<file path="config.mk">
export PLATFORM = ihp-sg13g2
export DESIGN_NAME = spi_slave_param_flat
export DESIGN_NICKNAME = d
export VERILOG_FILES = /design/src/rtl/spi_pkg.sv /design/src/rtl/spi_slave_param_if.sv /design/src/rtl/spi_tx_shifter.sv /design/src/rtl/spi_slave_param.sv /design/src/flat_wrapper.sv
export SDC_FILE = /design/constraint.sdc
export NUM_CORES = 1
export LEC_CHECK = 0
export BUFFER_PORTS_ARGS = -buffer_cell sg13g2_buf_2
export CAP_MARGIN = 20
export CORE_ASPECT_RATIO = 1.2
export CORE_MARGIN = 30
export CORE_UTILIZATION = 35
export DETAILED_ROUTE_END_ITERATION = 7
export HOLD_SLACK_MARGIN = 0.08
export PLACE_DENSITY = 0.53
export SYNTH_ARGS = -nofsm -noshare
export SYNTH_HDL_FRONTEND = slang
export SYNTH_SLANG_ARGS = --single-unit
</file>
<file path="constraint.sdc">
create_clock -name clk -period 2.3 [get_ports clk]
set_input_delay 0.46 -clock clk [delete_from_list [all_inputs] [get_ports clk]]
set_output_delay 0.46 -clock clk [all_outputs]
set_load 0.005 [all_outputs]
</file>
<file path="src/rtl/spi_pkg.sv">
// Shared types and defaults for the SPI slave front-end.
// Parity option: SPI_SLAVE_PARITY_EN.
package spi_pkg;

    localparam int DATA_W_DEF = 8;
    localparam int CMD_W_DEF  = 2;

    localparam logic [1:0] WR_ADDR = 2'b00;
    localparam logic [1:0] WR_DATA = 2'b01;
    localparam logic [1:0] RD_ADDR = 2'b10;
    localparam logic [1:0] RD_DATA = 2'b11;

    typedef enum logic [2:0] {
        IDLE,
        CHK_CMD,
        WRITE,
        READ_ADD,
        READ_DATA,
        TX_WAIT,
        TX_SHIFT,
        END
    } state_t;

endpackage

</file>
<file path="src/rtl/spi_slave_param_if.sv">
// Serial pins plus RAM-side rx/tx bundle of the SPI slave.
// Parity option: SPI_SLAVE_PARITY_EN.
interface spi_slave_param_if #(
    parameter int DATA_W = 8,
    parameter int CMD_W  = 2
);
    localparam int RX_W = CMD_W + DATA_W;

    logic              ss_n;
    logic              MOSI;
    logic              MISO;
    logic              tx_valid;
    logic [DATA_W-1:0] tx_data;
    logic              rx_valid;
    logic [RX_W-1:0]   rx_data;
    logic              parity_err;

    modport slave (
        input  ss_n, MOSI, tx_valid, tx_data,
        output MISO, rx_valid, rx_data, parity_err
    );

    modport master (
        output ss_n, MOSI, tx_valid, tx_data,
        input  MISO, rx_valid, rx_data, parity_err
    );

endinterface

</file>
<file path="src/rtl/spi_tx_shifter.sv">
// MISO path: load a read word, shift it out MSB first.
// Parity option: SPI_SLAVE_PARITY_EN (not used here).
module spi_tx_shifter #(
    parameter int DATA_W = 8
) (
    input  logic              clk,
    input  logic              rst,
    input  logic              load,
    input  logic              shift,
    input  logic              clr,
    input  logic [DATA_W-1:0] data,
    output logic              miso,
    output logic              done
);
    localparam int RW = $clog2(DATA_W + 1);

    logic [DATA_W-1:0] sh;
    logic [RW-1:0]     rem;

    always_ff @(posedge clk) begin
        if (!rst || clr) begin
            sh  <= '0;
            rem <= '0;
        end else if (load) begin
            sh  <= data;
            rem <= RW'(DATA_W);
        end else if (shift && rem != '0) begin
            sh  <= sh << 1;
            rem <= rem - 1'b1;
        end
    end

    // rem counts bits still on the wire, so MISO idles low once empty
    assign miso = (rem != '0) && sh[DATA_W-1];
    assign done = shift && (rem == RW'(1));

endmodule

</file>
<file path="src/rtl/spi_slave_param.sv">
// SPI slave front-end: CMD+DATA deserialiser and read-data return.
// Parity option: define SPI_SLAVE_PARITY_EN.
module spi_slave_param
    import spi_pkg::*;
#(
    parameter int DATA_W = DATA_W_DEF,
    parameter int CMD_W  = CMD_W_DEF
) (
    input  logic             clk,
    input  logic             rst,
    spi_slave_param_if.slave bus
);
    localparam int RX_W = CMD_W + DATA_W;
`ifdef SPI_SLAVE_PARITY_EN
    localparam int LAST = RX_W + 1;
    localparam int SH_W = RX_W;
`else
    localparam int LAST = RX_W;
    localparam int SH_W = RX_W - 1;
`endif
    localparam int CNT_W = $clog2(LAST + 1);
    localparam logic [CNT_W-1:0] LAST_C = CNT_W'(LAST);
    localparam logic [CNT_W-1:0] RX_C   = CNT_W'(RX_W);

    state_t state, state_n;

    logic [CNT_W-1:0] cnt, cnt_n, cnt_inc;
    logic [SH_W-1:0]  rx_sh;
    logic [RX_W-1:0]  rx_word, rx_data_q;
    logic             rx_valid_q, rd_addr_ok, par_ok;
    logic             bit_in, frm_end, rx_upd, set_ok, clr_ok;
    logic             tx_load, tx_shift, tx_clr, tx_done, miso;

    // Parity build checks the extra bit; otherwise the last bit comes live
`ifdef SPI_SLAVE_PARITY_EN
    assign rx_word = rx_sh;
    assign par_ok  = (bus.MOSI == ^rx_sh);
`else
    assign rx_word = {rx_sh, bus.MOSI};
    assign par_ok  = 1'b1;
`endif

    assign cnt_inc = (&cnt) ? cnt : cnt + 1'b1;
    assign rx_upd  = frm_end && par_ok;

    always_ff @(posedge clk) begin
        if (!rst) state <= IDLE;
        else      state <= state_n;
    end

    always_comb begin
        state_n  = state;
        cnt_n    = cnt;
        bit_in   = 1'b0;
        frm_end  = 1'b0;
        set_ok   = 1'b0;
        clr_ok   = 1'b0;
        tx_load  = 1'b0;
        tx_shift = 1'b0;
        tx_clr   = 1'b0;
        unique case (state)
            IDLE: begin
                cnt_n = '0;
                if (!bus.ss_n) state_n = CHK_CMD;
            end
            CHK_CMD: begin
                bit_in = 1'b1;
                cnt_n  = CNT_W'(1);
                if (!bus.MOSI)       state_n = WRITE;
                else if (rd_addr_ok) state_n = READ_DATA;
                else                 state_n = READ_ADD;
            end
            WRITE, READ_ADD, READ_DATA: begin
                bit_in = (cnt < RX_C);
                cnt_n  = cnt_inc;
                if (cnt_inc == LAST_C) begin
                    frm_end = 1'b1;
                    if (!par_ok) begin
                        state_n = END;
                    end else if (state == READ_DATA) begin
                        state_n = TX_WAIT;
                    end else begin
                        set_ok  = (state == READ_ADD);
                        state_n = END;
                    end
                end
            end
            TX_WAIT: begin
                if (bus.tx_valid) begin
                    tx_load = 1'b1;
                    state_n = TX_SHIFT;
                end
            end
            TX_SHIFT: begin
                tx_shift = 1'b1;
                if (tx_done) begin
                    clr_ok  = 1'b1;
                    state_n = END;
                end
            end
            END: ;
            default: state_n = IDLE;
        endcase
        // Deselect mid-frame overrides everything, including a last bit
        if (bus.ss_n && state != IDLE) begin
            state_n  = IDLE;
            cnt_n    = '0;
            bit_in   = 1'b0;
            frm_end  = 1'b0;
            set_ok   = 1'b0;
            clr_ok   = 1'b0;
            tx_load  = 1'b0;
            tx_shift = 1'b0;
            tx_clr   = 1'b1;
        end
    end

    always_ff @(posedge clk) begin
        if (!rst) begin
            cnt        <= '0;
            rx_sh      <= '0;
            rx_data_q  <= '0;
            rx_valid_q <= 1'b0;
            rd_addr_ok <= 1'b0;
        end else begin
            cnt        <= cnt_n;
            rx_valid_q <= rx_upd;
            if (bit_in) rx_sh     <= {rx_sh[SH_W-2:0], bus.MOSI};
            if (rx_upd) rx_data_q <= rx_word;
            if (set_ok)      rd_addr_ok <= 1'b1;
            else if (clr_ok) rd_addr_ok <= 1'b0;
        end
    end

`ifdef SPI_SLAVE_PARITY_EN
    logic perr_q;
    always_ff @(posedge clk) begin
        if (!rst) perr_q <= 1'b0;
        else      perr_q <= frm_end && !par_ok;
    end
    assign bus.parity_err = perr_q;
`else
    assign bus.parity_err = 1'b0;
`endif

    spi_tx_shifter #(.DATA_W(DATA_W)) u_tx (
        .clk   (clk),
        .rst   (rst),
        .load  (tx_load),
        .shift (tx_shift),
        .clr   (tx_clr),
        .data  (bus.tx_data),
        .miso  (miso),
        .done  (tx_done)
    );

    assign bus.MISO     = miso;
    assign bus.rx_valid = rx_valid_q;
    assign bus.rx_data  = rx_data_q;

endmodule

</file>
<file path="src/flat_wrapper.sv">
// flat-port wrapper written by rule: the top's interface ports become plain ports
module spi_slave_param_flat import spi_pkg::*;
#(
    parameter int DATA_W = DATA_W_DEF,
    parameter int CMD_W  = CMD_W_DEF
)
  (clk, rst, bus_ss_n, bus_MOSI, bus_tx_valid, bus_tx_data, bus_MISO, bus_rx_valid, bus_rx_data, bus_parity_err);
  spi_slave_param_if #(.DATA_W(DATA_W), .CMD_W(CMD_W)) bus_i ();
  input  logic clk;
  input  logic rst;
  input wire logic [$bits(bus_i.ss_n)-1:0] bus_ss_n;
  input wire logic [$bits(bus_i.MOSI)-1:0] bus_MOSI;
  input wire logic [$bits(bus_i.tx_valid)-1:0] bus_tx_valid;
  input wire logic [$bits(bus_i.tx_data)-1:0] bus_tx_data;
  output wire logic [$bits(bus_i.MISO)-1:0] bus_MISO;
  output wire logic [$bits(bus_i.rx_valid)-1:0] bus_rx_valid;
  output wire logic [$bits(bus_i.rx_data)-1:0] bus_rx_data;
  output wire logic [$bits(bus_i.parity_err)-1:0] bus_parity_err;
  assign bus_i.ss_n = bus_ss_n;
  assign bus_i.MOSI = bus_MOSI;
  assign bus_i.tx_valid = bus_tx_valid;
  assign bus_i.tx_data = bus_tx_data;
  assign bus_MISO = bus_i.MISO;
  assign bus_rx_valid = bus_i.rx_valid;
  assign bus_rx_data = bus_i.rx_data;
  assign bus_parity_err = bus_i.parity_err;
  spi_slave_param #(.DATA_W(DATA_W), .CMD_W(CMD_W)) u_core (.clk(clk), .rst(rst), .bus(bus_i));
endmodule
</file>
<file path="ihp-sg13g2_excerpts/config.mk">
# Excerpt of ihp-sg13g2/config.mk
# A value set with ?= is a default, which the design's own settings replace.
export DONT_USE_CELLS += \
sg13g2_lgcp_1 \
sg13g2_sighold \
sg13g2_slgcp_1 \
sg13g2_dfrbp_2
export CORE_MARGIN ?= 17.5
export PLACE_DENSITY ?= 0.65
export MIN_ROUTING_LAYER    ?= Metal2
export MAX_ROUTING_LAYER    ?= Metal5
</file>
<file path="ihp-sg13g2_excerpts/tech.lef">
# Excerpt of ihp-sg13g2/lef/sg13g2_tech.lef
LAYER Metal1
  TYPE ROUTING ;
  DIRECTION HORIZONTAL ;
  PITCH 0.42 ;
  WIDTH 0.16 ;
END Metal1
LAYER Metal2
  TYPE ROUTING ;
  DIRECTION VERTICAL ;
  PITCH 0.48 ;
  WIDTH 0.20 ;
END Metal2
LAYER Metal3
  TYPE ROUTING ;
  DIRECTION HORIZONTAL ;
  PITCH 0.42 ;
  WIDTH 0.20 ;
END Metal3
LAYER Metal4
  TYPE ROUTING ;
  DIRECTION VERTICAL ;
  PITCH 0.48 ;
  WIDTH 0.20 ;
END Metal4
LAYER Metal5
  TYPE ROUTING ;
  DIRECTION HORIZONTAL ;
  PITCH 0.42 ;
  WIDTH 0.20 ;
END Metal5
# Excerpt of ihp-sg13g2/lef/sg13g2_stdcell.lef
SITE CoreSite
  CLASS CORE ;
  SIZE 0.48 BY 3.78 ;
END CoreSite
</file>
<file path="ihp-sg13g2_excerpts/setRC.tcl">
# Excerpt of ihp-sg13g2/setRC.tcl
# Resistance in kohm and capacitance in pF, per um of wire. Final timing uses extracted values instead.
set_layer_rc -layer Metal2 -resistance 2.53519E-03 -capacitance 1.69121E-04
set_layer_rc -layer Metal3 -resistance 1.54329E-03 -capacitance 1.82832E-04
set_layer_rc -layer Metal4 -resistance 6.31424E-04 -capacitance 1.66454E-04
set_layer_rc -layer Metal5 -resistance 6.84051E-04 -capacitance 8.57431E-05
set_wire_rc -signal -resistance 2.07259E-03 -capacitance 1.73072E-04
set_wire_rc -clock -resistance 2.48603E-03 -capacitance 1.44812E-04
</file>
<file path="ihp-sg13g2_excerpts/cells.lib">
/* Parts of the Liberty data used for synthesis and timing (excerpt, values as in the source). It
   holds, for a selection of cell families, the type with the most instances after synthesis (run
   1). It also covers part of the worst setup path after synthesis (run 1). Some of that path's arcs
   have their delay table, in full. Other cells, attributes and tables are omitted. */
/* ihp-sg13g2/lib/sg13g2_stdcell_typ_1p20V_25C.lib */
library (sg13g2_stdcell_typ_1p20V_25C) {
  delay_model : table_lookup;
  capacitive_load_unit (1,pf);
  leakage_power_unit : "1pW";
  time_unit : "1ns";
  voltage_unit : "1V";
  input_threshold_pct_fall : 50;
  input_threshold_pct_rise : 50;
  nom_temperature : 25;
  nom_voltage : 1.2;
  output_threshold_pct_fall : 50;
  output_threshold_pct_rise : 50;
  slew_lower_threshold_pct_fall : 20;
  slew_lower_threshold_pct_rise : 20;
  slew_upper_threshold_pct_fall : 80;
  slew_upper_threshold_pct_rise : 80;
  operating_conditions (sg13g2_stdcell_typ_1p20V_25C) {
    process : 1;
    temperature : 25;
    voltage : 1.2;
  }
  lu_table_template (TIMING_DELAY_7x7ds1) {
    variable_1 : input_net_transition;
    variable_2 : total_output_net_capacitance;
  }
  cell (sg13g2_a21oi_1) {
    area : 9.072;
    cell_leakage_power : 114.477;
    pin (Y) {
      direction : "output";
      function : "!((A1*A2)+B1)";
      max_capacitance : 0.3;
    }
    pin (A1) {
      direction : "input";
      capacitance : 0.00301392;
    }
    pin (A2) {
      direction : "input";
      capacitance : 0.00304949;
    }
    pin (B1) {
      direction : "input";
      capacitance : 0.00287829;
    }
  }
  cell (sg13g2_buf_2) {
    area : 9.072;
    pin (X) {
      direction : "output";
      function : "A";
      max_capacitance : 0.6;
      timing () {
        related_pin : "A";
        timing_sense : positive_unate;
        timing_type : combinational;
        cell_fall (TIMING_DELAY_7x7ds1) {
          index_1 ("0.0186, 0.0966, 0.174, 0.3294, 0.6408, 1.263, 2.5074");
          index_2 ("0.001, 0.0468, 0.078, 0.1296, 0.216, 0.36, 0.6");
          values ( \
            "0.0610477, 0.122568, 0.157706, 0.215185, 0.311077, 0.470558, 0.736255", \
            "0.0973287, 0.160149, 0.195372, 0.252816, 0.348678, 0.508213, 0.773823", \
            "0.121182, 0.185907, 0.221283, 0.278717, 0.374545, 0.533945, 0.799671", \
            "0.154834, 0.224317, 0.259635, 0.317004, 0.4127, 0.572011, 0.837483", \
            "0.200369, 0.278554, 0.314848, 0.371552, 0.466412, 0.625818, 0.890958", \
            "0.25536, 0.348347, 0.386094, 0.442896, 0.537948, 0.696205, 0.961124", \
            "0.323575, 0.436744, 0.478766, 0.539276, 0.635419, 0.794093, 1.05872" \
          );
        }
      }
    }
    pin (A) {
      direction : "input";
      capacitance : 0.00261926;
    }
  }
  cell (sg13g2_dfrbpq_1) {
    area : 48.9888;
    cell_leakage_power : 510.516;
    pin (Q) {
      direction : "output";
      function : "IQ";
      max_capacitance : 0.3;
    }
    pin (CLK) {
      direction : "input";
      capacitance : 0.00276968;
    }
    pin (D) {
      direction : "input";
      capacitance : 0.00141962;
    }
    pin (RESET_B) {
      direction : "input";
      capacitance : 0.00508666;
    }
    ff (IQ,IQN) {
      clear : "RESET_B'";
      clocked_on : "CLK";
      next_state : "D";
    }
  }
  cell (sg13g2_inv_1) {
    area : 5.4432;
    pin (Y) {
      direction : "output";
      function : "!(A)";
      max_capacitance : 0.3;
      timing () {
        related_pin : "A";
        timing_sense : negative_unate;
        timing_type : combinational;
        cell_rise (TIMING_DELAY_7x7ds1) {
          index_1 ("0.0186, 0.0966, 0.174, 0.3294, 0.6408, 1.263, 2.5074");
          index_2 ("0.001, 0.0234, 0.039, 0.0648, 0.108, 0.18, 0.3");
          values ( \
            "0.0205647, 0.0848969, 0.128137, 0.199515, 0.318905, 0.518173, 0.849492", \
            "0.0398334, 0.127379, 0.172342, 0.243951, 0.363448, 0.563548, 0.894211", \
            "0.0494593, 0.16103, 0.211237, 0.285953, 0.405855, 0.604919, 0.93662", \
            "0.06145, 0.213087, 0.276414, 0.363301, 0.491278, 0.693125, 1.02497", \
            "0.0755205, 0.288689, 0.374069, 0.487653, 0.64212, 0.86334, 1.20383", \
            "0.0904964, 0.386189, 0.508826, 0.663145, 0.869187, 1.1435, 1.52963", \
            "0.103076, 0.507299, 0.680755, 0.904929, 1.19043, 1.56201, 2.05537" \
          );
        }
      }
    }
    pin (A) {
      direction : "input";
      capacitance : 0.00286745;
    }
  }
  cell (sg13g2_mux2_1) {
    area : 18.144;
    cell_leakage_power : 246.339;
    pin (X) {
      direction : "output";
      function : "(!S*A0)+(S*A1)";
      max_capacitance : 0.3;
    }
    pin (A0) {
      direction : "input";
      capacitance : 0.00278055;
    }
    pin (A1) {
      direction : "input";
      capacitance : 0.00288461;
    }
    pin (S) {
      direction : "input";
      capacitance : 0.00505031;
    }
  }
  cell (sg13g2_o21ai_1) {
    area : 9.072;
    cell_leakage_power : 126.64;
    pin (Y) {
      direction : "output";
      function : "!((A1+A2)*B1)";
      max_capacitance : 0.3;
      timing () {
        related_pin : "A2";
        timing_sense : negative_unate;
        timing_type : combinational;
        cell_rise (TIMING_DELAY_7x7ds1) {
          index_1 ("0.0186, 0.0966, 0.174, 0.3294, 0.6408, 1.263, 2.5074");
          index_2 ("0.001, 0.0234, 0.039, 0.0648, 0.108, 0.18, 0.3");
          values ( \
            "0.0584838, 0.216364, 0.323736, 0.501108, 0.797254, 1.29094, 2.11355", \
            "0.0878974, 0.251992, 0.359716, 0.537206, 0.834034, 1.32767, 2.1505", \
            "0.108542, 0.286795, 0.394957, 0.572486, 0.869307, 1.3633, 2.186", \
            "0.138326, 0.351492, 0.466028, 0.646014, 0.942668, 1.43697, 2.25916", \
            "0.182284, 0.454787, 0.590403, 0.787454, 1.09313, 1.58775, 2.4096", \
            "0.246029, 0.602823, 0.773941, 1.01491, 1.36082, 1.8818, 2.7062", \
            "0.341258, 0.812032, 1.03885, 1.34698, 1.78162, 2.39048, 3.28783" \
          );
        }
      }
    }
    pin (A1) {
      direction : "input";
      capacitance : 0.00337155;
    }
    pin (A2) {
      direction : "input";
      capacitance : 0.0033406;
    }
    pin (B1) {
      direction : "input";
      capacitance : 0.00320963;
    }
  }
}
</file>
## Word-level counts from Yosys, hierarchy flattened

Cells that the tools add are included.

- Bits in registers: 40
- Input bits: 13
- Output and inout port bits: 13

- Add/subtract/negate cells: 2
- $lt $le $gt $ge: 1
- Eq/ne operators: 12
- Muxes and demuxes: 34
- Bitwise operators: 1
- Reductions and logical operators: 18

Operators with widths:

| cell | count |
|---|---|
| 1-bit two-way mux | 19 |
| 3-bit two-way mux | 6 |
| 8-bit two-way mux | 2 |
| 3-bit case mux with 5 select lines | 1 |
| 4-bit two-way mux | 3 |
| 4-bit case mux with 3 select lines | 1 |
| 3-bit == test, second input constant | 3 |
| 3-bit by 2-bit == test with 1-bit output, second input constant | 2 |
| 3-bit nonzero test | 2 |
| 5-bit AND reduction | 1 |
| 5-bit nonzero test | 1 |
| 4-bit by 1-bit adder with 4-bit output, second input constant | 1 |
| 4-bit by 1-bit == test with 1-bit output, second input constant | 1 |
| 4-bit == test, second input constant | 1 |
| 1-bit logical AND | 4 |
| 4-bit less-than comparator, second input constant | 1 |
| 2-bit by 1-bit != test with 1-bit output, second input constant | 2 |
| 2-bit != test, second input constant | 2 |
| 4-bit AND reduction | 1 |
| 2-bit nonzero test | 2 |
| 4-bit nonzero test | 1 |
| 2-bit OR reduction | 2 |
| 4-bit by 1-bit subtractor with 4-bit output, second input constant | 1 |
| 3-bit by 1-bit == test with 1-bit output, second input constant | 1 |
| 7 further kinds | 7 |

## Logic depth before layout (Yosys ltp)

Gate-level depths: netlist (run 1).

- Depth in word-level cells: 9
- Depth in mapped cells: 7
- Depth with buffers taken out: 4

## Modules after synthesis

From an unflattened synthesis (run 1), not the netlist that was laid out.

- Cell total of the unflattened synthesis: 239
- Area, all modules: 4,044.2 µm²

Modules (own cells, without submodules):

| module | instances | cells an instance | area an instance (µm²) | seq. area each (µm²) |
|---|---|---|---|---|
| spi_slave_param | 1 | 169 | 2,846.8 | 1,371.7 |
| spi_tx_shifter | 1 | 70 | 1,197.5 | 587.9 |

## Least setup slack after synthesis (run 1)

No wires, ideal clock.

- Path type: input port to flip-flop
- Start: input port bus_ss_n
- End: register u_core.u_tx.sh[3]
- Arrival time: 1.107 ns
- Data required time: 2.177 ns
- Setup slack: 1.070 ns
- Stages: 7
- Cell sequence: buf_2 inv_1 nand4_1 buf_2 buf_4 o21ai_1 a21oi_2

- Word-level cells in the longest chain between the ends: 4

Ends and longest elaborated chain:

| what | RTL line | source |
|---|---|---|
| start, declared | flat_wrapper.sv:11 | `input wire logic [$bits(bus_i.ss_n)-1:0] bus_ss_n;` |
| 1-bit logical AND (*) | spi_slave_param.sv:105 | `if (bus.ss_n && state != IDLE) begin` |
| 1-bit two-way mux | spi_slave_param.sv:105 |  |
| 1-bit logical AND | spi_tx_shifter.sv:27 | `end else if (shift && rem != '0) begin` |
| 2-bit nonzero test (no line) | -- |  |
| end signal, assigned | spi_tx_shifter.sv:25 | `sh <= data;` |
| end signal, assigned | spi_tx_shifter.sv:28 | `sh <= sh << 1;` |
| end, declared | spi_tx_shifter.sv:17 | `logic [DATA_W-1:0] sh;` |

Mark *: on every way between the ends. The rest lies on a longest branch, timed or not.
A chain may end at the register's enable or synchronous reset.

## Final worst setup path (run 1)

- Start: register u_core.u_tx.rem[0]
- End: output port bus_MISO

- Word-level cells in the longest chain between the ends: 2

Ends and longest elaborated chain:

| what | RTL line | source |
|---|---|---|
| start, declared | spi_tx_shifter.sv:18 | `logic [RW-1:0] rem;` |
| start signal, assigned | spi_tx_shifter.sv:26 | `rem <= RW'(DATA_W);` |
| start signal, assigned | spi_tx_shifter.sv:29 | `rem <= rem - 1'b1;` |
| 4-bit nonzero test | spi_tx_shifter.sv:34 | `assign miso = (rem != '0) && sh[DATA_W-1];` |
| 1-bit logical AND | spi_tx_shifter.sv:34 |  |
| end, declared | flat_wrapper.sv:15 | `output wire logic [$bits(bus_i.MISO)-1:0] bus_MISO;` |

Every way passes these cells.

## Cells and area after synthesis (run 1), for the excerpt's cell types

Instances and area:

| library cell | count | area of all instances (µm²) |
|---|---|---|
| dfrbpq_1 | 40 | 1,959.6 |
| o21ai_1 | 30 | 272.2 |
| a21oi_1 | 20 | 181.4 |
| mux2_1 | 16 | 290.3 |
| inv_1 | 14 | 76.2 |
| buf_2 | 10 | 90.7 |
| other types (28) | 98 | 1,019.7 |
| all cells | 228 | 3,890.0 |

## Worst setup path after synthesis (run 1), arc by arc

No wires, ideal clock.

- Path type: input port to flip-flop
- Input arrival: 0.4600 ns

Arcs:

| library cell | pins | edges | input transition (ns) | fanout | load (pF) | arc delay (ns) |
|---|---|---|---|---|---|---|
| buf_2 | A to X | fall to fall | 0.0000 | 9 | 0.0255 | 0.0852 |
| inv_1 | A to Y | fall to rise | 0.0508 | 6 | 0.0179 | 0.0842 |
| nand4_1 | B to Y | rise to fall | 0.0837 | 1 | 0.0026 | 0.1057 |
| buf_2 | A to X | fall to fall | 0.0741 | 8 | 0.0245 | 0.1188 |
| buf_4 | A to X | fall to fall | 0.0509 | 10 | 0.0448 | 0.1085 |
| o21ai_1 | A2 to Y | fall to rise | 0.0490 | 1 | 0.0058 | 0.1042 |
| a21oi_2 | B1 to Y | rise to fall | 0.0968 | 1 | 0.0014 | 0.0402 |

- Arrival time: 1.1068 ns
- Data required time: 2.1771 ns
- Setup slack: 1.0702 ns

==> impl_metrics.ini, run 1 <==
[placement]
io_buffers = 24
place_ws_ns = 0.843
dpl.hpwl_um = 5430
dp_cells = 292
gp_congestion = 0.475

[timing]
max_slew_margin_pct = 88.3
drv_fanout = 0
rsz0062_at_grt = false
final-hold-violation-count = 0
min_period_ns = 1.39
setup-violations-final = 0
finalCritPeriodShare_pct = 60.3
fin_ws_ns = 0.914
slew_viol_final = 0
fmaxAchievable_mhz = 722
setup_tns_ns = 0
skew_ns = 0.00339
worstMarginPinSlew_ns = 0.294

[critical_path]
reg2reg_from = u_core.state[0]$_SDFFE_PP0P_
cp-start-kind = flip-flop
cp_data_required_time_ns = 1.84
path_class = reg2out
cp_max_fo = 7
r2r_cells = 6
cp.arrival_ns = 0.93
cp-end-kind = primary output
critPathLaunch = u_core.u_tx.rem[0]$_SDFFE_PP0P_

[routing]
ant_nets = 0
routedWlPerCell_um = 22.7
drc = 0
routed-via-count = 1658
drt-pass1-iter-count = 4
drtIter0Drc = 69
via_per_inst = 5.51
finalWirelength_um = 6830

[floorplan]
core-area_um2 = 10900
die_height_um = 175
start_util_pct = 35.7
row_count = 30
dieWidth_um = 156
tapCellCount = 0
io_pins = 26
dieArea_um2 = 27400

[cts]
cts_tree = built
cts_setup_buffers = 0
cts.repair.resized = 0
clock_sinks = 40
clk_pin_slew_ns = 0.04
numCtsBuffers = 9
clk_path_buf_depth = 2
htree_levels = 3
cts_hold_buf = 0
clk_latency_ns = 0.23
ctsRootBufferMaster = buf_4

[flow_run]
maxCapViolations = 0

[logic_synthesis]
synth_seq_area_share_pct = 50.4
yosysWarnings = 1
synth_area_per_cell_um2 = 17.1
syn_area_um2 = 3890
synth.distinct_cells = 34
synth_cells = 228
ys_ff_latch = 40

[power_and_ir_drop]
ir_drop_v = 0.00205
p_sw_w = 0.000189
p_comb_share_pct = 4.3
p_int_w = 0.00111
power.share.clock_pct = 22.7
seq_power_share_pct = 73.0
p_leak_nw = 416
pwr_density_cell_nw_per_um2 = 290
swShare_pct = 14.6

[grt]
grt_pass1_vias = 1814
grt_pass1_wl_um = 10800
globalRouteOverflowTotal = 0
antenna_found_initial = 0
grt_use_total_pct = 3.59
grt_max_degree = 9

[layout]
filler_cell_count = 699
area_growth_pct = 14.7
nets = 316
antenna_cells = 0
seq_area_um2 = 1960
final_cells = 301
drive_gt1_share_pct = 13.6
multi_input_area_um2 = 1650

[run_status]
status = finished clean

[hold_path]
holdCritPathClass = reg2reg
hold_path_depth = 2
hold_path.startpoint = u_core.rx_sh[6]$_SDFFE_PN0P_
[cell type report]
type / count / share of cell area, %
tie: 41 / 6.67
sequential: 40 / 43.9
timing repair buffer: 42 / 7.80
multi-input combinational: 155 / 37.0
inverter: 14 / 1.71
clock buffer: 9 / 2.93
[Yosys cell counts]
library cell / n / share of area [%]
dfrbpq_1: 40 / 50
o21ai_1: 30 / 7.0
a21oi_1: 20 / 4.7
mux2_1: 16 / 7.5
nand3_1: 16 / 3.7
inv_1: 14 / 2.0
and2_1: 11 / 2.6
buf_2: 10 / 2.3
nor2_1: 8 / 1.5
nor2b_1: 7 / 1.6
nand2_1: 6 / 1.1
a21oi_2: 5 / 1.9
nand2b_1: 5 / 1.2
nand4_1: 4 / 1.1
nor3_1: 4 / 0.93
buf_1: 3 / 0.56
nand3b_1: 3 / 0.98
or3_1: 3 / 0.98
a21o_1: 2 / 0.65
a221oi_1: 2 / 0.75
and3_1: 2 / 0.65
buf_4: 2 / 0.75
buf_8: 2 / 1.2
nor4_1: 2 / 0.56
or2_1: 2 / 0.47
a22oi_1: 1 / 0.28
and4_1: 1 / 0.37
mux2_2: 1 / 0.51
nor2b_2: 1 / 0.33
or4_1: 1 / 0.37
or4_2: 1 / 0.42
tiehi: 1 / 0.19
tielo: 1 / 0.19
xnor2_1: 1 / 0.37
[power by group through the flow]
| stage | combinational, W | clock, W | sequential (W) |
|---|---|---|---|
| final | 0.0000560 | 0.000294 | 0.000946 |
| after global routing | 0.0000625 | 0.000335 | 0.000945 |
| after CTS | 0.0000554 | 0.000309 | 0.000946 |
| after detailed placement | 0.0000549 | 0 | 0.000958 |
| after global placement | 0.0000553 | 0 | 0.000958 |
| after floorplan | 0.0000425 | 0 | 0.000956 |
[routing by layer]
layer   track usage [%]  routed length, µm
Metal5                0                 19
Metal4            0.147                126
Metal3             5.52               2810
Metal2             9.04               3870
[final timing paths]
kind,to,slack (ns)
worst max-delay path,bus_MISO,0.91
worst min-delay path,u_core.bus.rx_data[7]$_SDFFE_PN0P_,0.30
worst max register to register,u_core.u_tx.sh[6]$_SDFFE_PP0P_,0.93
worst min register to register,u_core.bus.rx_data[7]$_SDFFE_PN0P_,0.30
[sequential cells by signal, summed over array words and instances, names as in the netlist]
name / cells
u_core.u_tx.rem: 4
u_core.state: 3
u_core.rx_sh: 9
u_core.cnt: 4
u_core.u_tx.sh: 8
u_core.bus.rx_data: 10
u_core.rd_addr_ok: 1
u_core.bus.rx_valid: 1
[placed cells by master (no fill, tap or decap), drive strengths merged, types with 5 or more instances in the layout]
cell / Yosys / routed
nor2: 8 / 8
dfrbpq: 40 / 40
inv: 14 / 14
nand2b: 5 / 5
buf: 17 / 51
o21ai: 30 / 30
mux2: 17 / 17
nand2: 6 / 6
nand3: 16 / 16
nor2b: 8 / 8
a21oi: 25 / 25
tiehi: 1 / 40
and2: 11 / 11
[logic make-up (layout without fill, tap and decap cells)]
kind of cell    Yosys count  count (layout)  share of synthesized area [%]
compound gates           60              60                           15.2
buf+inv                  31              65                           6.81
simple gates             77              77                           18.9
other cells               2              41                          0.373
xor+xnor                  1               1                          0.373
mux                      17              17                           7.98
flops                    40              40                           50.4
[metrics by stage]
step / util (%) / area [µm²] / hold WS, ns / power, W
2_1_floorplan: - / 4170 / 0.275 / 0.000999
3_5_place_dp: 39.8 / 4330 / 0.295 / 0.00101
6_report: 41.0 / 4460 / 0.298 / 0.00130
3_3_place_gp: 39.8 / 4330 / 0.295 / 0.00101
4_1_cts: 41.0 / 4460 / 0.306 / 0.00131
5_1_grt: 41.0 / 4460 / 0.322 / 0.00134
[worst max-delay path, stage by stage (launching register included)]
cell      delay, ns
dfrbpq_1       0.23
nor4_1         0.30
nor2b_1        0.08
buf_2          0.09
No activity file was read; power rests on OpenSTA's default activity.
==> inputs of run 2 (changes only) <==
Settings changed: ABC_AREA set to 1, PLACE_DENSITY 0.53 to 0.55.
Clock period 2.3 ns to 1.2 ns, I/O delays scaled along.
==> run 2 against run 1 <==
Critical path depth increased by 6; via count up 1.9%; count of clock-buffer cells in the layout did not move; critical endpoint is now u_core.bus.rx_data[8]$_SDFFE_PN0P_; highest routed layer is now Metal4.
==> impl_metrics.ini, run 2 <==
[power_and_ir_drop]
ir_drop_v = 0.00599
pwr_density_cell_nw_per_um2 = 759
p_leak_nw = 378
report.power.total_w = 0.00334

[critical_path]
endpoint = u_core.bus.rx_data[8]$_SDFFE_PN0P_
cp-start-kind = flip-flop
cp-end-kind = flip-flop
r2r_slack_ns = 0.12
cp_max_fo = 8
cp_data_required_time_ns = 1.31
cp.arrival_ns = 1.19
path_class = reg2reg
reg2reg_from = u_core.state[1]$_SDFFE_PP0P_
r2r_cells = 9
r2r-end = u_core.bus.rx_data[8]$_SDFFE_PN0P_
critPathLaunch = u_core.state[1]$_SDFFE_PP0P_

[timing]
max_slew_margin_pct = 91.0
finalCritPeriodShare_pct = 89.8
whs_ns = 0.189
slew_viol_final = 0
drv_fanout = 0
fmaxAchievable_mhz = 927
setup_tns_ns = 0
min_period_ns = 1.08
final-hold-violation-count = 0
fin_ws_ns = 0.122
setup-violations-final = 0
worstMarginPinSlew_ns = 0.225
rsz0062_at_grt = false
skew_ns = 0.00574

[logic_synthesis]
ys_ff_latch = 40
synthMostInstantiatedCell = a21oi_1
netlist_top_cells_count = a21oi_1 (42), dfrbpq_1 (40), nand2_1 (37), inv_1 (33), o21ai_1 (21)
synth_area_leader_cell = dfrbpq_1
syn_area_um2 = 3740
synth_seq_area_share_pct = 52.4
synth_top_area_share_pct = 52.4
synth_cells = 250
synth_ff_type = dfrbpq_1
yosysWarnings = 1
synth_area_per_cell_um2 = 15.0
synth.distinct_cells = 30
yosys-top-cells-area = dfrbpq_1 (52%), a21oi_1 (10%), nand2_1 (7.2%)

[routing]
drt-pass1-iter-count = 4
ant_nets = 0
routedWlPerCell_um = 18.9
routed-via-count = 1690
drc = 0
finalWirelength_um = 6170
via_per_inst = 5.17
drtIter0Drc = 67

[grt]
antenna_found_initial = 0
grt_pass1_wl_um = 10300
grt_pass1_vias = 1786
metal2_usage_pct = 9.12
grt.busiest_layer = Metal2
use_metal3_pct = 5.03
globalRouteOverflowTotal = 0
grt_use_total_pct = 3.43
grt_max_degree = 9
use_metal4_pct = 0

[cts]
cts_tree = built
clk_pin_slew_ns = 0.04
cts.repair.resized = 0
ctsRootBufferMaster = buf_4
cts_hold_buf = 0
numCtsBuffers = 9
clk_path_buf_depth = 2
clk_latency_ns = 0.23
cts_setup_buffers = 0
htree_levels = 3
clock_sinks = 40

[layout]
area_growth_pct = 17.7
drive_gt1_share_pct = 19.0
nets = 342
final_cells = 327
mostFrequentLayoutCells = a21oi_1 (42), tiehi (40), dfrbpq_1 (39)
antenna_cells = 0
largest_register_ffs = 10
final_common_cell = a21oi_1

[floorplan]
row_count = 29
die_height_um = 173
start_util_pct = 36.2
core-area_um2 = 10300
dieArea_um2 = 26700
tapCellCount = 0
io_pins = 26
dieWidth_um = 154

[placement]
gp_congestion = 0.475
dpl.hpwl_um = 4900
dp_cells = 318
place_ws_ns = 0.0772
io_buffers = 24

[run_status]
status = finished clean

[flow_run]
maxCapViolations = 0

[hold_path]
holdCritPathClass = in2reg
[run 2: cell count changes in the layout (fill, tap and decap cells not counted), sizes merged, moves of 3 or more]
cell and change:
mux2 -17, nand2 +38, or3 -3, and2 -8
buf -6, o21ai -9, inv +27, a21oi +17
nand3 -7, nor2 +8
[run 2: how the worst min path moves through the flow]
| stage | startpoint | endpoint | slack (ns) | cells after the start |
|---|---|---|---|---|
| 6_report | bus_tx_data[0] | u_core.u_tx.sh[0]$_SDFFE_PP0P_ | 0.19 | 3 |
| 4_1_cts | bus_tx_data[0] | u_core.u_tx.sh[0]$_SDFFE_PP0P_ | 0.18 | 3 |
| 3_5_place_dp | u_core.bus.rx_data[3]$_SDFFE_PN0P_ | u_core.bus.rx_data[3]$_SDFFE_PN0P_ | 0.28 | 2 |
| 3_3_place_gp | u_core.bus.rx_data[2]$_SDFFE_PN0P_ | u_core.bus.rx_data[2]$_SDFFE_PN0P_ | 0.28 | 2 |
| 5_1_grt | bus_tx_data[0] | u_core.u_tx.sh[0]$_SDFFE_PP0P_ | 0.18 | 3 |
| 2_1_floorplan | u_core.rx_sh[8]$_SDFFE_PN0P_ | u_core.rx_sh[8]$_SDFFE_PN0P_ | 0.27 | 2 |
[run 2: routing by layer]
layer / vias to the layer above / routed length (µm)
Metal1: 961 / -
Metal2: 717 / 3580
Metal3: 12 / 2560
Metal4: 0 / 31
Metal5: - / 0
[run 2: kinds of logic after synthesis]
kind of cell / Yosys count / synth area share [%]
AOI/OAI and AO/OA: 68 / 16.9
DFF: 40 / 52.4
buffers and inverters: 48 / 8.79
and+or+nand+nor: 92 / 21.5
other: 2 / 0.388
[run 2: area by class of cell]
cell class	instances	area, µm²
Fill cell	682	5910
Clock buffer	9	131
Inverter	41	245
Timing Repair Buffer	36	321
Sequential cell	40	1960
Multi-Input combinational cell	160	1440
Tie cell	41	298
[run 2: worst max-delay path: stages (launching register included)]
cell and delay (ns):
dfrbpq_2 0.23, nor2_2 0.12, nand2_2 0.07, nand2_2 0.05, inv_2 0.04, nor2b_2 0.06, nand2_2 0.10, buf_4 0.12
buf_1 0.08, a21oi_1 0.07
[run 2: power breakdown]
part,switching [W],internal (W)
sequential,0.000104,0.00203
clock,0.000294,0.000275
combinational,0.000403,0.000232
total,0.000801,0.00254
[run 2: stage by stage]
stage          instance area, µm²  utilization, %
2_1_floorplan                4020               -
3_3_place_gp                 4260            41.3
3_5_place_dp                 4260            41.3
4_1_cts                      4390            42.6
5_1_grt                      4400            42.6
6_report                     4400            42.6
==> inputs of run 3 (changes only) <==
Settings changed: CELL_PAD_IN_SITES_DETAIL_PLACEMENT set to 1, CELL_PAD_IN_SITES_GLOBAL_PLACEMENT set to 1, PLACE_DENSITY 0.55 to 0.67, SKIP_LAST_GASP set to 1.
==> run 3 against run 2 <==
Cell area is 1.4% higher; clock power increased by 1%; sequential power hardly changed; sequential share of layout area shrank 0.58 points; power up 1.9%; non-clock buffer count rose by 7; die area unchanged; critical path type unchanged; largest cell class unchanged; highest routed layer unchanged.
==> impl_metrics.ini, run 3 (synthesized netlist as in run 2, its figures left out) <==
[timing]
min_period_ns = 1.12
setup_tns_ns = 0
max_slew_margin_pct = 91.1
setup-violations-final = 0
drv_fanout = 0
skew_ns = 0.00577
worstMarginPinSlew_ns = 0.223
slew_viol_final = 0
fmaxAchievable_mhz = 897
final-hold-violation-count = 0
rsz0062_at_grt = true
finalCritPeriodShare_pct = 92.9

[grt]
grt_max_degree = 9
grt_pass1_wl_um = 11000
globalRouteOverflowTotal = 0
grt_use_total_pct = 3.72
antenna_found_initial = 0
grt_pass1_vias = 1799

[critical_path]
path_class = reg2reg
reg2reg_from = u_core.state[2]$_SDFFE_PP0P_
r2r_cells = 8
r2r-end = u_core.rx_sh[6]$_SDFFE_PN0P_
cp-start-kind = flip-flop
cp-end-kind = flip-flop
cp.arrival_ns = 1.22
cp_data_required_time_ns = 1.30
cp_max_fo = 7
r2r_slack_ns = 0.08

[cts]
numCtsBuffers = 9
clk_path_buf_depth = 2
clk_latency_ns = 0.23
cts_tree = built
clk_pin_slew_ns = 0.04
clock_sinks = 40
ctsRootBufferMaster = buf_4
htree_levels = 3

[routing]
drt-pass1-iter-count = 4
metal4_wirelength_um = 113
finalWirelength_um = 6920
via_per_inst = 5.13
routed-via-count = 1714
ant_nets = 0
routedWlPerCell_um = 20.7
drtIter0Drc = 95
metal2_length_um = 4020
route.metal3.wl_um = 2790
drc = 0

[layout]
nets = 349
area_growth_pct = 19.3
multi_input_area_um2 = 1440
final_common_cell = a21oi_1
mostFrequentLayoutCells = a21oi_1 (42), tiehi (40), dfrbpq_1 (38)
final_core_util_pct = 43.2
filler_cell_count = 750
drive_gt1_share_pct = 19.2
largest_register_ffs = 10
antenna_cells = 0
seq_area_um2 = 1960

[placement]
gp_congestion = 0.488
dpl.hpwl_um = 5440
io_buffers = 24

[floorplan]
io_pins = 26
core-area_um2 = 10300
dieWidth_um = 154
dieArea_um2 = 26700
tapCellCount = 0
start_util_pct = 36.2
die_height_um = 173
row_count = 29

[power_and_ir_drop]
p_leak_nw = 349
pwr_density_cell_nw_per_um2 = 763
ir_drop_v = 0.0110

[hold_path]
holdCritPathClass = in2reg
min_to = u_core.u_tx.sh[0]$_SDFFE_PP0P_
hold_path_depth = 3
hold_path.startpoint = bus_tx_data[0]

[run_status]
status = finished clean

[flow_run]
maxCapViolations = 0
==> run 3: worst max-delay path by stage <==
| stage | from | end | cells after the start |
|---|---|---|---|
| 6_report | u_core.state[2]$_SDFFE_PP0P_ | u_core.rx_sh[6]$_SDFFE_PN0P_ | 8 |
| 5_1_grt | u_core.state[2]$_SDFFE_PP0P_ | u_core.rx_sh[6]$_SDFFE_PN0P_ | 8 |
| 4_1_cts | u_core.state[1]$_SDFFE_PP0P_ | u_core.rx_sh[6]$_SDFFE_PN0P_ | 8 |
| 3_5_place_dp | u_core.state[0]$_SDFFE_PP0P_ | u_core.u_tx.sh[3]$_SDFFE_PP0P_ | 8 |
| 3_3_place_gp | u_core.state[0]$_SDFFE_PP0P_ | u_core.u_tx.sh[2]$_SDFFE_PP0P_ | 9 |
| 2_1_floorplan | u_core.state[1]$_SDFFE_PP0P_ | u_core.rx_sh[7]$_SDFFE_PN0P_ | 8 |
==> run 3: timing repair <==
item	in CTS	in global routing
hold buffers	0	0
endpoints found under the setup margin	0	21
gates resized for setup	0	2
setup buffers	0	8
==> run 3: power breakdown <==
part / internal, W / switching, W
clock network: 0.000275 / 0.000300
logic: 0.000255 / 0.000427
registers: 0.00203 / 0.000111
total: 0.00256 / 0.000838
==> run 3: per-layer routing <==
layer	up-vias	GRT usage (%)	part of all wire, %
Metal1	974	-	-
Metal2	718	10.0	58
Metal3	22	5.38	40
Metal4	0	0	1.6
Metal5	-	0	0
==> run 3: through the flow <==
step | std cells | total power, W | setup slack [ns] | hold slack (ns) | instance area, µm²
CTS | 326 | 0.00341 | 0.0494 | 0.180 | 4390
global route | 334 | 0.00359 | -0.0174 | 0.168 | 4460
global placement | 317 | 0.00281 | 0.0720 | 0.276 | 4260
finish | 334 | 0.00340 | 0.0850 | 0.194 | 4460
floorplan | 289 | 0.00265 | 0.233 | 0.268 | 4020
detailed placement | 317 | 0.00283 | 0.0728 | 0.278 | 4260
==> run 3: worst max-delay path, cell delays in order (launching register included) <==
cell and delay (ns):
dfrbpq_1 0.27, nor2_2 0.10, nand2_2 0.05, inv_1 0.06, nor3_2 0.09, nand2_2 0.12, buf_2 0.13, o21ai_1 0.11
a21oi_1 0.06
==> run 3: final cells by class <==
type	count	area share (%)
Clock buffer	9	2.93
Timing Repair Buffer	43	8.71
Tie cell	41	6.67
Inverter	41	5.49
Multi-Input combinational cell	160	32.2
Sequential cell	40	44.0
